==> config.mk <==
export PLATFORM = asap7
export DESIGN_NAME = fetch_unit
export DESIGN_NICKNAME = d
export VERILOG_FILES = /design/src/rtl/fetch_unit_pkg.sv /design/src/rtl/fetch_unit_branch_cmp.sv /design/src/rtl/fetch_unit.sv
export SDC_FILE = /design/constraint.sdc
export NUM_CORES = 1
export LEC_CHECK = 0
export BUFFER_PORTS_ARGS = -buffer_cell BUFx4_ASAP7_75t_R
export CAP_MARGIN = 20
export CELL_PAD_IN_SITES_DETAIL_PLACEMENT = 1
export CELL_PAD_IN_SITES_GLOBAL_PLACEMENT = 1
export CORE_ASPECT_RATIO = 2
export CORE_MARGIN = 1.5
export CORE_UTILIZATION = 35
export CORNER = BC
export DETAILED_ROUTE_END_ITERATION = 10
export PLACE_DENSITY = 0.77
export SLEW_MARGIN = 10
export SYNTH_ARGS = -nofsm -noshare
export SYNTH_HDL_FRONTEND = slang
export SYNTH_SLANG_ARGS = --single-unit
==> constraint.sdc <==
# times in ps, capacitances in fF
create_clock -name clk -period 340 [get_ports clk]
set_input_delay 34 -clock clk [delete_from_list [all_inputs] [get_ports clk]]
set_output_delay 34 -clock clk [all_outputs]
set_load 5 [all_outputs]
==> src/rtl/fetch_unit_pkg.sv <==
// Shared definitions for the RV32I fetch stage: opcodes, branch funct3 codes, reset defaults.
package fetch_unit_pkg;

    // Major opcodes (instr[6:0]) consumed by the control FSM
    localparam logic [6:0] OP_LUI    = 7'b0110111;
    localparam logic [6:0] OP_AUIPC  = 7'b0010111;
    localparam logic [6:0] OP_JAL    = 7'b1101111;
    localparam logic [6:0] OP_JALR   = 7'b1100111;
    localparam logic [6:0] OP_BRANCH = 7'b1100011;
    localparam logic [6:0] OP_LOAD   = 7'b0000011;
    localparam logic [6:0] OP_STORE  = 7'b0100011;
    localparam logic [6:0] OP_IMM    = 7'b0010011;
    localparam logic [6:0] OP_REG    = 7'b0110011;

    // B-type funct3 encodings; 010/011 are unassigned and never taken
    typedef enum logic [2:0] {
        BEQ  = 3'b000,
        BNE  = 3'b001,
        BLT  = 3'b100,
        BGE  = 3'b101,
        BLTU = 3'b110,
        BGEU = 3'b111
    } branch_funct_t;

    // Reset defaults for the PC and the IR (addi x0,x0,0)
    localparam logic [31:0] DEFAULT_RESET_PC  = 32'h0000_0000;
    localparam logic [31:0] DEFAULT_NOP_INSTR = 32'h0000_0013;

endpackage

==> src/rtl/fetch_unit_branch_cmp.sv <==
// Branch condition evaluator: decides whether a B-type instruction is taken.
module branch_cmp
    import fetch_unit_pkg::*;
#(
    parameter int unsigned XLEN = 32
) (
    input  logic [2:0]      funct3,
    input  logic [XLEN-1:0] rs1v,
    input  logic [XLEN-1:0] rs2v,
    output logic            take
);

    // Select the comparison named by funct3; unassigned codes are never taken
    always_comb begin
        take = 1'b0;
        case (funct3)
            BEQ:     take = (rs1v == rs2v);
            BNE:     take = (rs1v != rs2v);
            BLT:     take = ($signed(rs1v) <  $signed(rs2v));
            BGE:     take = ($signed(rs1v) >= $signed(rs2v));
            BLTU:    take = (rs1v <  rs2v);
            BGEU:    take = (rs1v >= rs2v);
            default: take = 1'b0;
        endcase
    end

endmodule

==> src/rtl/fetch_unit.sv <==
// PC / PC_OLD / IR stage of the multicycle RV32I core with local branch resolution.
module fetch_unit
    import fetch_unit_pkg::*;
#(
    parameter int unsigned      XLEN      = 32,
    parameter logic [XLEN-1:0]  RESET_PC  = XLEN'(DEFAULT_RESET_PC),
    parameter logic [31:0]      NOP_INSTR = DEFAULT_NOP_INSTR
) (
    input  logic            clk,
    input  logic            reset,
    input  logic            inst_en,
    input  logic            pc_update,
    input  logic            branch,
    input  logic [XLEN-1:0] mem_rdata,
    input  logic [XLEN-1:0] result,
    input  logic [XLEN-1:0] branch_target,
    input  logic [XLEN-1:0] rs1v,
    input  logic [XLEN-1:0] rs2v,
    output logic [XLEN-1:0] pc,
    output logic [XLEN-1:0] pc_old,
    output logic [31:0]     instr,
    output logic [6:0]      opcode,
    output logic [4:0]      rd,
    output logic [4:0]      rs1,
    output logic [4:0]      rs2,
    output logic [2:0]      funct3,
    output logic [6:0]      funct7,
    output logic            instr_valid,
    output logic            branch_taken,
    output logic            misalign_err
);

    logic            cond_true;
    logic            pc_load;
    logic [XLEN-1:0] pc_src;

    // Decoded fields always follow the IR
    assign opcode = instr[6:0];
    assign rd     = instr[11:7];
    assign funct3 = instr[14:12];
    assign rs1    = instr[19:15];
    assign rs2    = instr[24:20];
    assign funct7 = instr[31:25];

    branch_cmp #(.XLEN(XLEN)) u_branch_cmp (
        .funct3 (funct3),
        .rs1v   (rs1v),
        .rs2v   (rs2v),
        .take   (cond_true)
    );

    // PC source select: branch owns the PC write port, pc_update only when no branch
    always_comb begin
        branch_taken = branch & cond_true;
        pc_load      = branch ? cond_true : pc_update;
        pc_src       = branch ? branch_target : result;
    end

    // PC, PC_OLD, IR and status flags; PC loads are word-aligned and flag misalignment
    always_ff @(posedge clk or posedge reset) begin
        if (reset) begin
            pc           <= RESET_PC;
            pc_old       <= RESET_PC;
            instr        <= NOP_INSTR;
            instr_valid  <= 1'b0;
            misalign_err <= 1'b0;
        end else begin
            if (pc_load) begin
                pc <= {pc_src[XLEN-1:2], 2'b00};
                if (|pc_src[1:0]) begin
                    misalign_err <= 1'b1;
                end
            end
            if (inst_en) begin
                instr       <= mem_rdata[31:0];
                pc_old      <= pc;
                instr_valid <= 1'b1;
            end
        end
    end

endmodule
==> impl_metrics.toml, run 1 <==
[cts]
clock_sinks = 94
clock_tree_from_tritoncts = "built"
worstSkewPairLatency_ps = 42
postCtsSetupBuffers = 0
cts_max_path_buffers = 2
cts.root.buffer_cell = "BUFx8"
holdBufCountCts = 0
cts.htree.levels = 3
clk_pin_slew_ps = 15
postCtsResizedCells = 0
cts_made_buffers = 9

[layout]
ff_latch_area_sq_um = 35.6
num_antenna_cells = 0
fillers = 1974
layout-drive-gt1-share_pct = 52.5
synth_to_layout_area_growth_pct = 36.6
num-nets-final = 1290
multi_input_area_sq_um = 52.0
postLayoutCoreUtil_pct = 48.3
stdcell_area_sq_um = 136
post_layout_nonfiller_instances = 1306

[setup_path]
crit_fanout = 6
worst_ep_arrival_time_ps = 273
cpLargestDelayFamily = "compound AO/OA/AOI/OAI gates"
timing.critical_path.slowest_stage_cell = "DFFASRHQNx1"
crit_chain = "INVx1, AND2x2, OA211x2, AO21x1, AO21x2, OR3x2, OA21x2, BUFx4"
crit_type = "reg2out"
critical-path-max-stage-delay_ps = 57
crit_path_start_kind = "flip-flop"
critical_path.n_buffers_inverters = 2
crit_required_ps = 306
worstSetupEndpointType = "output port"

[outcome]
outcome = "finished, final reports clean"

[timing]
grt_setup_unrepaired = "false"
final.period_utilization_pct = 90.4
maximum_clock_frequency_ghz = 3.25
slew_of_the_pin_with_the_lowest_slew_margin_ps = 138
hold_violations = 0
max_slew_margin_pct = 56.8
setup_violations = 0
setup_total_negative_slack_ps = 0
slew_viol_final = 0
worst_clock_skew_ps = 2.11
final.min_clock_period_ps = 307

[placement]
gpl_congestion = 0.559
half_perimeter_wire_length_after_detailed_placement_um = 2490
post-place-cells = 1290
numPortBuffers = 291
placement.cell_area_sq_um = 134

[power_and_ir_drop]
ir_drop_mv = 3.38
p_total_mw = 1.61
p_sw_share_pct = 36.3
net-switching-power_mw = 0.586
internal_power_mw = 1.03
combPwrFrac_pct = 47.7
pwr_density_cell_mw_per_mm2 = 11800
pwr-share-clk_pct = 20.8
seqPwrFrac_pct = 31.5
cellLeakagePower_nw = 81.6

[global_routing]
maximum_number_of_pins_on_one_net_before_global_route_repair = 66
first_global_vias = 8219
globalRouteTotalUtil_pct = 9.17
grt_remaining_overflow = 0
grt_first_pass_wirelength_um = 4700

[routing]
vias = 8511
remaining_drc_errors = 0
routed-wl-m4_um = 505
wl_per_cell_um = 2.38
antenna_left = 0
wl_um = 3110
detailedRoute.firstPassIterationCount = 3
maxUsedRoutingLayer = "M5"
drt_iter0_markers = 163
wl_on_m2_um = 1170
vias_per_cell = 6.52
m3WireLength_um = 1340

[floorplan]
die_y_extent_um = 26.9
die_width_um = 14.9
die_area_sq_um = 402
boundaryPins = 296
initial_standard_cell_utilization_of_the_core_pct = 35.4
row_count = 88
floorplan.core_area_sq_um = 282

[logic_synthesis]
postSynth.asyncResetShare_pct = 100
synth.lib_cells_used.distinct = 40
yosysWarnings = 1
synth.avg_cell_area_sq_um = 0.125
synthesis.area_sq_um = 99.8
seq_area_frac_synth_pct = 35.7
dominantRegCellSynth = "DFFASRHQNx1"
synthesis.instances = 797
synth.ff_latch_count = 94

[flow_run]
timing.max_cap.violations = 0

[hold_path]
timing.hold.worst.class = "in2reg"
per-layer routing:
| layer | GRT usage [%] | vias to the layer above |
|---|---|---|
| M7 | 0 | - |
| M6 | 0 | 0 |
| M5 | 2.15 | 0 |
| M4 | 6.95 | 87 |
| M3 | 16.6 | 549 |
| M2 | 19.7 | 4658 |
| M1 | - | 3217 |
placed cells by master, fill, tap and decap left out, types with 3 or more instances in the layout:
master       instances
OR2x2               33
TIEHIx1             94
AND5x1               3
XNOR2x2             24
AND3x1              15
MAJx2               10
BUFx6f               3
OR4x1               29
XNOR2x1              4
AO22x1               7
NAND2x1             66
OA21x2              79
OA31x2               4
AND4x1               5
OR4x2                3
OR3x2               16
AO21x1              13
BUFx8               10
AND2x2              22
OR3x1               51
AO221x1              7
BUFx3                8
BUFx4              291
AND4x2               3
AO31x2               4
INVx1              134
TIELOx1              4
DFFASRHQNx1         94
OA211x2             70
per-stage QoR:
stage	worst slack (ps)	hold WS, ps
floorplan	57.7	34.5
global placement	31.5	35.7
detailed placement	30.8	36.2
CTS	32.2	7.24
global route	26.0	5.98
finish	32.7	9.36
cells by family after synthesis:
logic type | Yosys count | synth area share [%]
and+or+nand+nor | 250 | 23.1
buffers and inverters | 217 | 12.2
adders and majority gates | 10 | 1.31
other | 2 | 0.0876
AOI/OAI and AO/OA | 195 | 22.9
DFF | 94 | 35.7
xor gates and xnor gates | 29 | 4.72
Yosys cell counts (2+ instances only):
library cell	number	share of area [%]
AO31x2	4	0.93
AO21x1	13	1.1
DFFASRHQNx1	94	36
OR4x1	29	3.0
AND2x2	22	1.9
NAND3x1	2	0.32
OA211x2	70	8.2
BUFx6f	3	0.44
AOI211x1	2	0.35
OA31x2	4	0.88
AO221x1	7	1.0
AND4x1	5	0.51
MAJx2	10	1.3
OA21x2	79	8.1
OR3x1	51	4.5
AND3x1	15	1.3
OAI21x1	2	0.23
OA221x2	2	0.47
AND4x2	3	0.35
OR2x2	33	2.9
OR4x2	3	0.35
AO22x1	7	0.92
INVx1	136	6.0
AND5x1	3	0.35
OR3x2	16	1.6
XNOR2x1	4	0.70
BUFx3	2	0.18
AO32x1	2	0.23
BUFx2	75	5.5
XNOR2x2	24	3.9
NAND2x1	66	5.8
worst paths after layout:
kind / from / endpoint / slack (ps) / cells after the start
max: instr[14] / branch_taken / 33 / 8
min: mem_rdata[27] / instr[27] / 9 / 2
max reg2reg: instr[14] / pc[30] / 53 / 9
min reg2reg: instr_valid / instr_valid / 36 / 1
max in group asynchronous: reset / pc_old[26] / 246 / 3
min in group asynchronous: reset / pc_old[9] / 13 / 2
power by group through the flow:
| stage | sequential (mW) | clock (mW) | combinational, mW |
|---|---|---|---|
| global route | 0.513 | 0.354 | 0.800 |
| detailed placement | 0.519 | 0 | 0.773 |
| CTS | 0.510 | 0.342 | 0.775 |
| floorplan | 0.516 | 0 | 0.516 |
| global placement | 0.517 | 0 | 0.766 |
| finish | 0.509 | 0.336 | 0.770 |
worst reg2reg max path, delay by kind of cell (launching register included):
family	cells	stage delay (ps)
AOI/OAI and AO/OA	4	91
and+or+nand+nor	3	97
DFF	1	57
buffers and inverters	2	37
state kept, by name (all words and copies together) (netlist names):
register      flops
instr            32
instr_valid       1
misalign_err      1
pc               30
pc_old           30
area by class of cell:
cell class,instances,area share [%]
inverters,136,4.38
well taps,176,3.76
repair buffers,302,22.6
clock inverters,3,0.203
flip-flops and latches,94,26.1
tie cells,98,3.14
clock buffers,13,1.68
multi-input cells,484,38.1
Note: power is estimated with default switching activity, not from simulation.
==> run 2: changes to the inputs <==
--- a/config.mk
+++ b/config.mk
@@ -13,6 +13,7 @@
 export CORE_MARGIN = 1.5
 export CORE_UTILIZATION = 35
 export CORNER = BC
+export CTS_BUF_LIST = BUFx8_ASAP7_75t_R
 export DETAILED_ROUTE_END_ITERATION = 10
 export PLACE_DENSITY = 0.77
 export SLEW_MARGIN = 10
==> run 2 against run 1 <==
  * Register-to-register slack hardly changed
  * Clock power is 12% lower
  * Largest cell class unchanged
  * Global-route usage hardly changed
  * Design area is 0.28% lower
  * Sequential share of layout area is 0.073 points higher
  * Clock-buffer cell count is 3 lower
  * Flip-flop and latch count stayed put
  * Hold slack hardly changed
  * Via count is 0.36% higher
  * Combinational power hardly changed
  * Sequential power hardly changed
  * Final cell count stayed put
==> impl_metrics.toml, run 2 (synthesized netlist as in run 1, its figures left out) <==
[cts]
holdBufCountCts = 0
cts_max_path_buffers = 2
cts_made_buffers = 9
clock_sinks = 94
cts.root.buffer_cell = "BUFx8"
postCtsResizedCells = 0
cts.htree.levels = 3
postCtsSetupBuffers = 0
clk_pin_slew_ps = 15
worstSkewPairLatency_ps = 42
clock_tree_from_tritoncts = "built"

[placement]
numPortBuffers = 291
half_perimeter_wire_length_after_detailed_placement_um = 2490
gpl_congestion = 0.559
placement.cell_area_sq_um = 134

[setup_path]
worst_ep_arrival_time_ps = 274
crit_path_start_kind = "flip-flop"
crit_type = "reg2out"
critical-path-max-stage-delay_ps = 57
timing.critical_path.slowest_stage_cell = "DFFASRHQNx1"
crit_required_ps = 306
crit_fanout = 6
worstSetupEndpointType = "output port"
crit_chain = "INVx1, AND2x2, OA211x2, AO21x1, AO21x2, OR3x2, OA21x2, BUFx4"

[timing]
setup_total_negative_slack_ps = 0
setup_violations = 0
grt_setup_unrepaired = "false"
final.min_clock_period_ps = 308
worst_clock_skew_ps = 1.94
slew_of_the_pin_with_the_lowest_slew_margin_ps = 139
hold_violations = 0
maximum_clock_frequency_ghz = 3.25
slew_viol_final = 0
max_slew_margin_pct = 56.5
final.period_utilization_pct = 90.6

[global_routing]
grt_remaining_overflow = 0
globalRouteTotalUtil_pct = 9.18
busiest_metal_layer_after_global_routing = "M2"
maximum_number_of_pins_on_one_net_before_global_route_repair = 66
grt_first_pass_wirelength_um = 4700
groute.layer.m3.usage_pct = 16.6
grt.m4_usage_pct = 6.94
first_global_vias = 8230
global_route.usage.m2_pct = 19.7

[layout]
final_cell_mix = "BUFx4, INVx1, DFFASRHQNx1, TIEHIx1, OA21x2"
fillers = 1975
largestRegisters = "instr (32), pc (30), pc_old (30)"
num_antenna_cells = 0
largest_register_ff_count = 32
ff_latch_area_sq_um = 35.6
num-nets-final = 1290
multi_input_area_sq_um = 52.0
layout_commonest_cell = "BUFx4"
synth_to_layout_area_growth_pct = 36.2
layout-drive-gt1-share_pct = 52.4
top_register_by_number_of_flip_flops = "instr"
stdcell_area_sq_um = 136

[routing]
detailedRoute.firstPassIterationCount = 4
remaining_drc_errors = 0
wl_um = 3110
vias = 8542
antenna_left = 0
drt_iter0_markers = 157
vias_per_cell = 6.54
wl_per_cell_um = 2.38

[floorplan]
floorplan.core_area_sq_um = 282
die_width_um = 14.9
row_count = 88
die_area_sq_um = 402
initial_standard_cell_utilization_of_the_core_pct = 35.4
die_y_extent_um = 26.9
boundaryPins = 296

[power_and_ir_drop]
ir_drop_mv = 3.47
pwr_density_cell_mw_per_mm2 = 11600
cellLeakagePower_nw = 81.2

[outcome]
outcome = "finished, final reports clean"

[hold_path]
timing.hold.worst.class = "in2reg"

[flow_run]
timing.max_cap.violations = 0
## run 2: changes by cell type in the layout (fill, tap and decap cells not counted), sizes merged
cell / change
INV: +3
BUF: -3
## run 2: path summary, 6_finish.rpt
path | from | end | slack (ps) | cells past startpoint
setup reg to reg | instr[14] | pc[30] | 52 | 9
min in group asynchronous | reset | pc_old[9] | 14 | 2
hold / removal | mem_rdata[27] | instr[27] | 9 | 2
setup / recovery | instr[14] | branch_taken | 32 | 8
max in group asynchronous | reset | pc_old[26] | 246 | 3
hold reg to reg | instr_valid | instr_valid | 36 | 1
## run 2: cell type report
class	instances	area share, %
repair buffers	302	22.7
flip-flops and latches	94	26.2
tie cells	98	3.15
multi-input cells	484	38.2
clock buffers	10	1.29
clock inverters	6	0.322
well taps	176	3.77
inverters	136	4.39
## run 2: critical path, delay by kind of cell, from the launching register on
family / cells / cell delay, ps
buf+inv: 2 / 39
flops: 1 / 57
simple gates: 2 / 49
compound gates: 4 / 84
## run 2: report_power, final
part           internal (mW)  switching, mW  total [mW]
clock                  0.142          0.154       0.296
sequential             0.467         0.0420       0.509
combinational          0.380          0.390       0.770
total                  0.989          0.586        1.57
## run 2: through the flow
stage,worst slack (ps),utilization [%],power (mW),cells,hold WS (ps)
6_report,31.9,48.2,1.57,1306,9.40
5_1_grt,26.2,48.2,1.63,1306,6.49
4_1_cts,32.2,48.2,1.59,1306,7.30
3_5_place_dp,30.8,47.4,1.29,1290,36.2
3_3_place_gp,31.5,47.4,1.28,1290,35.7
2_1_floorplan,57.7,-,1.03,893,34.5
## run 2: per-layer routing
layer	routed length, um	vias to the layer above
M7	0	-
M6	0	0
M5	86	0
M4	511	93
M3	1340	576
M2	1170	4656
M1	-	3217
==> run 3: changes to the inputs <==
--- a/config.mk
+++ b/config.mk
@@ -15,7 +15,7 @@
 export CORNER = BC
 export CTS_BUF_LIST = BUFx8_ASAP7_75t_R
 export DETAILED_ROUTE_END_ITERATION = 10
-export PLACE_DENSITY = 0.77
+export PLACE_DENSITY = 0.8
 export SLEW_MARGIN = 10
 export SYNTH_ARGS = -nofsm -noshare
 export SYNTH_HDL_FRONTEND = slang
==> constraint.sdc (replaced) <==
# times in ps, capacitances in fF
create_clock -name clk -period 260 [get_ports clk]
set_input_delay 0 -clock clk [delete_from_list [all_inputs] [get_ports clk]]
set_output_delay 0 -clock clk [all_outputs]
set_load 1 [all_outputs]
==> run 3 against run 2 <==
  * Clock-buffer cell count did not move
  * Flip-flop and latch count did not move
  * Clock power is 28% higher
  * Wire length is 12% higher
==> impl_metrics.toml, run 3 (synthesized netlist as in run 1, its figures left out) <==
[floorplan]
row_count = 88
floorplan.core_area_sq_um = 282
die_width_um = 14.9
die_area_sq_um = 402
die_y_extent_um = 26.9
boundaryPins = 296
initial_standard_cell_utilization_of_the_core_pct = 35.4

[routing]
drt_iter0_markers = 178
remaining_drc_errors = 0
detailedRoute.firstPassIterationCount = 4
wl_um = 3470
vias_per_cell = 6.42
wl_per_cell_um = 2.35
vias = 9507
antenna_left = 0

[setup_path]
critical-path-max-stage-delay_ps = 44
crit_path_start_kind = "flip-flop"
crit_chain = "INVx1, BUFx3, OR3x1, OR4x1, AO21x1, NAND3x1, BUFx3, BUFx2, OR4x2, OA211x2"
crit_type = "reg2reg"
crit_required_ps = 288
timing.critical_path.slowest_stage_cell = "DFFASRHQNx1"
worst_ep_arrival_time_ps = 279
critical_path.n_buffers_inverters = 4
worstSetupEndpointType = "flip-flop"
cpLargestDelayFamily = "simple AND/OR/NAND/NOR gates"
cpMostUsedCell = "BUFx3"
ff2ff_setup_slack_ps = 9
crit_fanout = 11

[power_and_ir_drop]
p_total_mw = 1.98
cellLeakagePower_nw = 90.4
pwr_density_cell_mw_per_mm2 = 13200
ir_drop_mv = 3.78

[cts]
cts_max_path_buffers = 2
postCtsResizedCells = 0
cts.root.buffer_cell = "BUFx8"
worstSkewPairLatency_ps = 43
cts_made_buffers = 9
clock_tree_from_tritoncts = "built"
cts.htree.levels = 3
clock_sinks = 94
clk_pin_slew_ps = 14

[global_routing]
grt_remaining_overflow = 0
first_global_vias = 9275
grt_first_pass_wirelength_um = 5290
maximum_number_of_pins_on_one_net_before_global_route_repair = 65
globalRouteTotalUtil_pct = 10.3

[timing]
setup_violations = 0
slew_viol_final = 0
setup_total_negative_slack_ps = 0
max_slew_margin_pct = 57.9
grt_setup_unrepaired = "false"
slew_of_the_pin_with_the_lowest_slew_margin_ps = 135
final.min_clock_period_ps = 251
final.period_utilization_pct = 96.6
hold_violations = 0
worst_clock_skew_ps = 2.73
maximum_clock_frequency_ghz = 3.98

[layout]
layout-drive-gt1-share_pct = 58.6
largestRegisters = "instr (32), pc (30), pc_old (30)"
layout_commonest_cell = "BUFx4"
fillers = 2077
top_register_by_number_of_flip_flops = "instr"
largest_register_ff_count = 32
final_cell_mix = "BUFx4, INVx1, BUFx2, DFFASRHQNx1, TIEHIx1"
post_layout_nonfiller_instances = 1480
num_antenna_cells = 0
num-nets-final = 1464
synth_to_layout_area_growth_pct = 49.8

[placement]
post-place-cells = 1331
numPortBuffers = 291
gpl_congestion = 0.555
half_perimeter_wire_length_after_detailed_placement_um = 2620

[outcome]
outcome = "finished, final reports clean"

[hold_path]
timing.hold.worst.class = "in2reg"

[flow_run]
timing.max_cap.violations = 0
[run 3: metrics by stage]
stage / setup WS (ps) / cell area [sq um] / hold slack (ps) / util [%]
2_1_floorplan: 9.80 / 104 / 4.43 / -
3_3_place_gp: -1.90 / 138 / 21.7 / 48.8
3_5_place_dp: -3.39 / 138 / 21.8 / 48.8
4_1_cts: 1.31 / 149 / 0.0249 / 52.9
5_1_grt: 3.68 / 150 / 2.78 / 53.0
6_report: 8.95 / 150 / 2.51 / 53.0
[run 3: routing by layer]
layer / vias to the layer above / wire length (um) / global-route usage (%)
M1: 3565 / - / -
M2: 5164 / 1270 / 22.3
M3: 686 / 1620 / 19.9
M4: 92 / 490 / 5.81
M5: 0 / 90 / 2.30
M6: 0 / 0 / 0
M7: - / 0 / 0
[run 3: path summary, 6_finish.rpt]
| kind | endpoint | from | cells past startpoint |
|---|---|---|---|
| max | pc[30] | instr[12] | 10 |
| min | instr[23] | mem_rdata[23] | 4 |
| max reg2reg | pc[30] | instr[12] | 10 |
| min reg2reg | instr_valid | instr_valid | 1 |
| max in group asynchronous | pc[21] | reset | 5 |
| min in group asynchronous | instr[5] | reset | 4 |
[run 3: power breakdown]
part	internal, mW	switching, mW	total (mW)
Sequential	0.611	0.0548	0.666
Clock	0.182	0.195	0.378
Combinational	0.559	0.373	0.932
[run 3: repair_timing]
action,4_1_cts,5_1_grt
hold buffers,130,0
gates cloned,0,1
endpoints found under the hold margin,102,0
setup buffers,0,3
pin swaps,0,2
endpoints found under the setup margin,1,8
[run 3: layout make-up]
cell class	count	area (sq um)	area share [%]
clock inverters	6	0.365	0.244
flip-flops and latches	94	35.6	23.8
multi-input cells	484	52.0	34.8
clock buffers	10	1.75	1.17
well taps	176	5.13	3.43
tie cells	98	4.29	2.87
repair buffers	476	44.4	29.7
inverters	136	5.98	4.00
[run 3: worst min-delay path: stages]
cell    delay (ps)
BUFx2           11
BUFx4           17
BUFx2           13
OA21x2          16
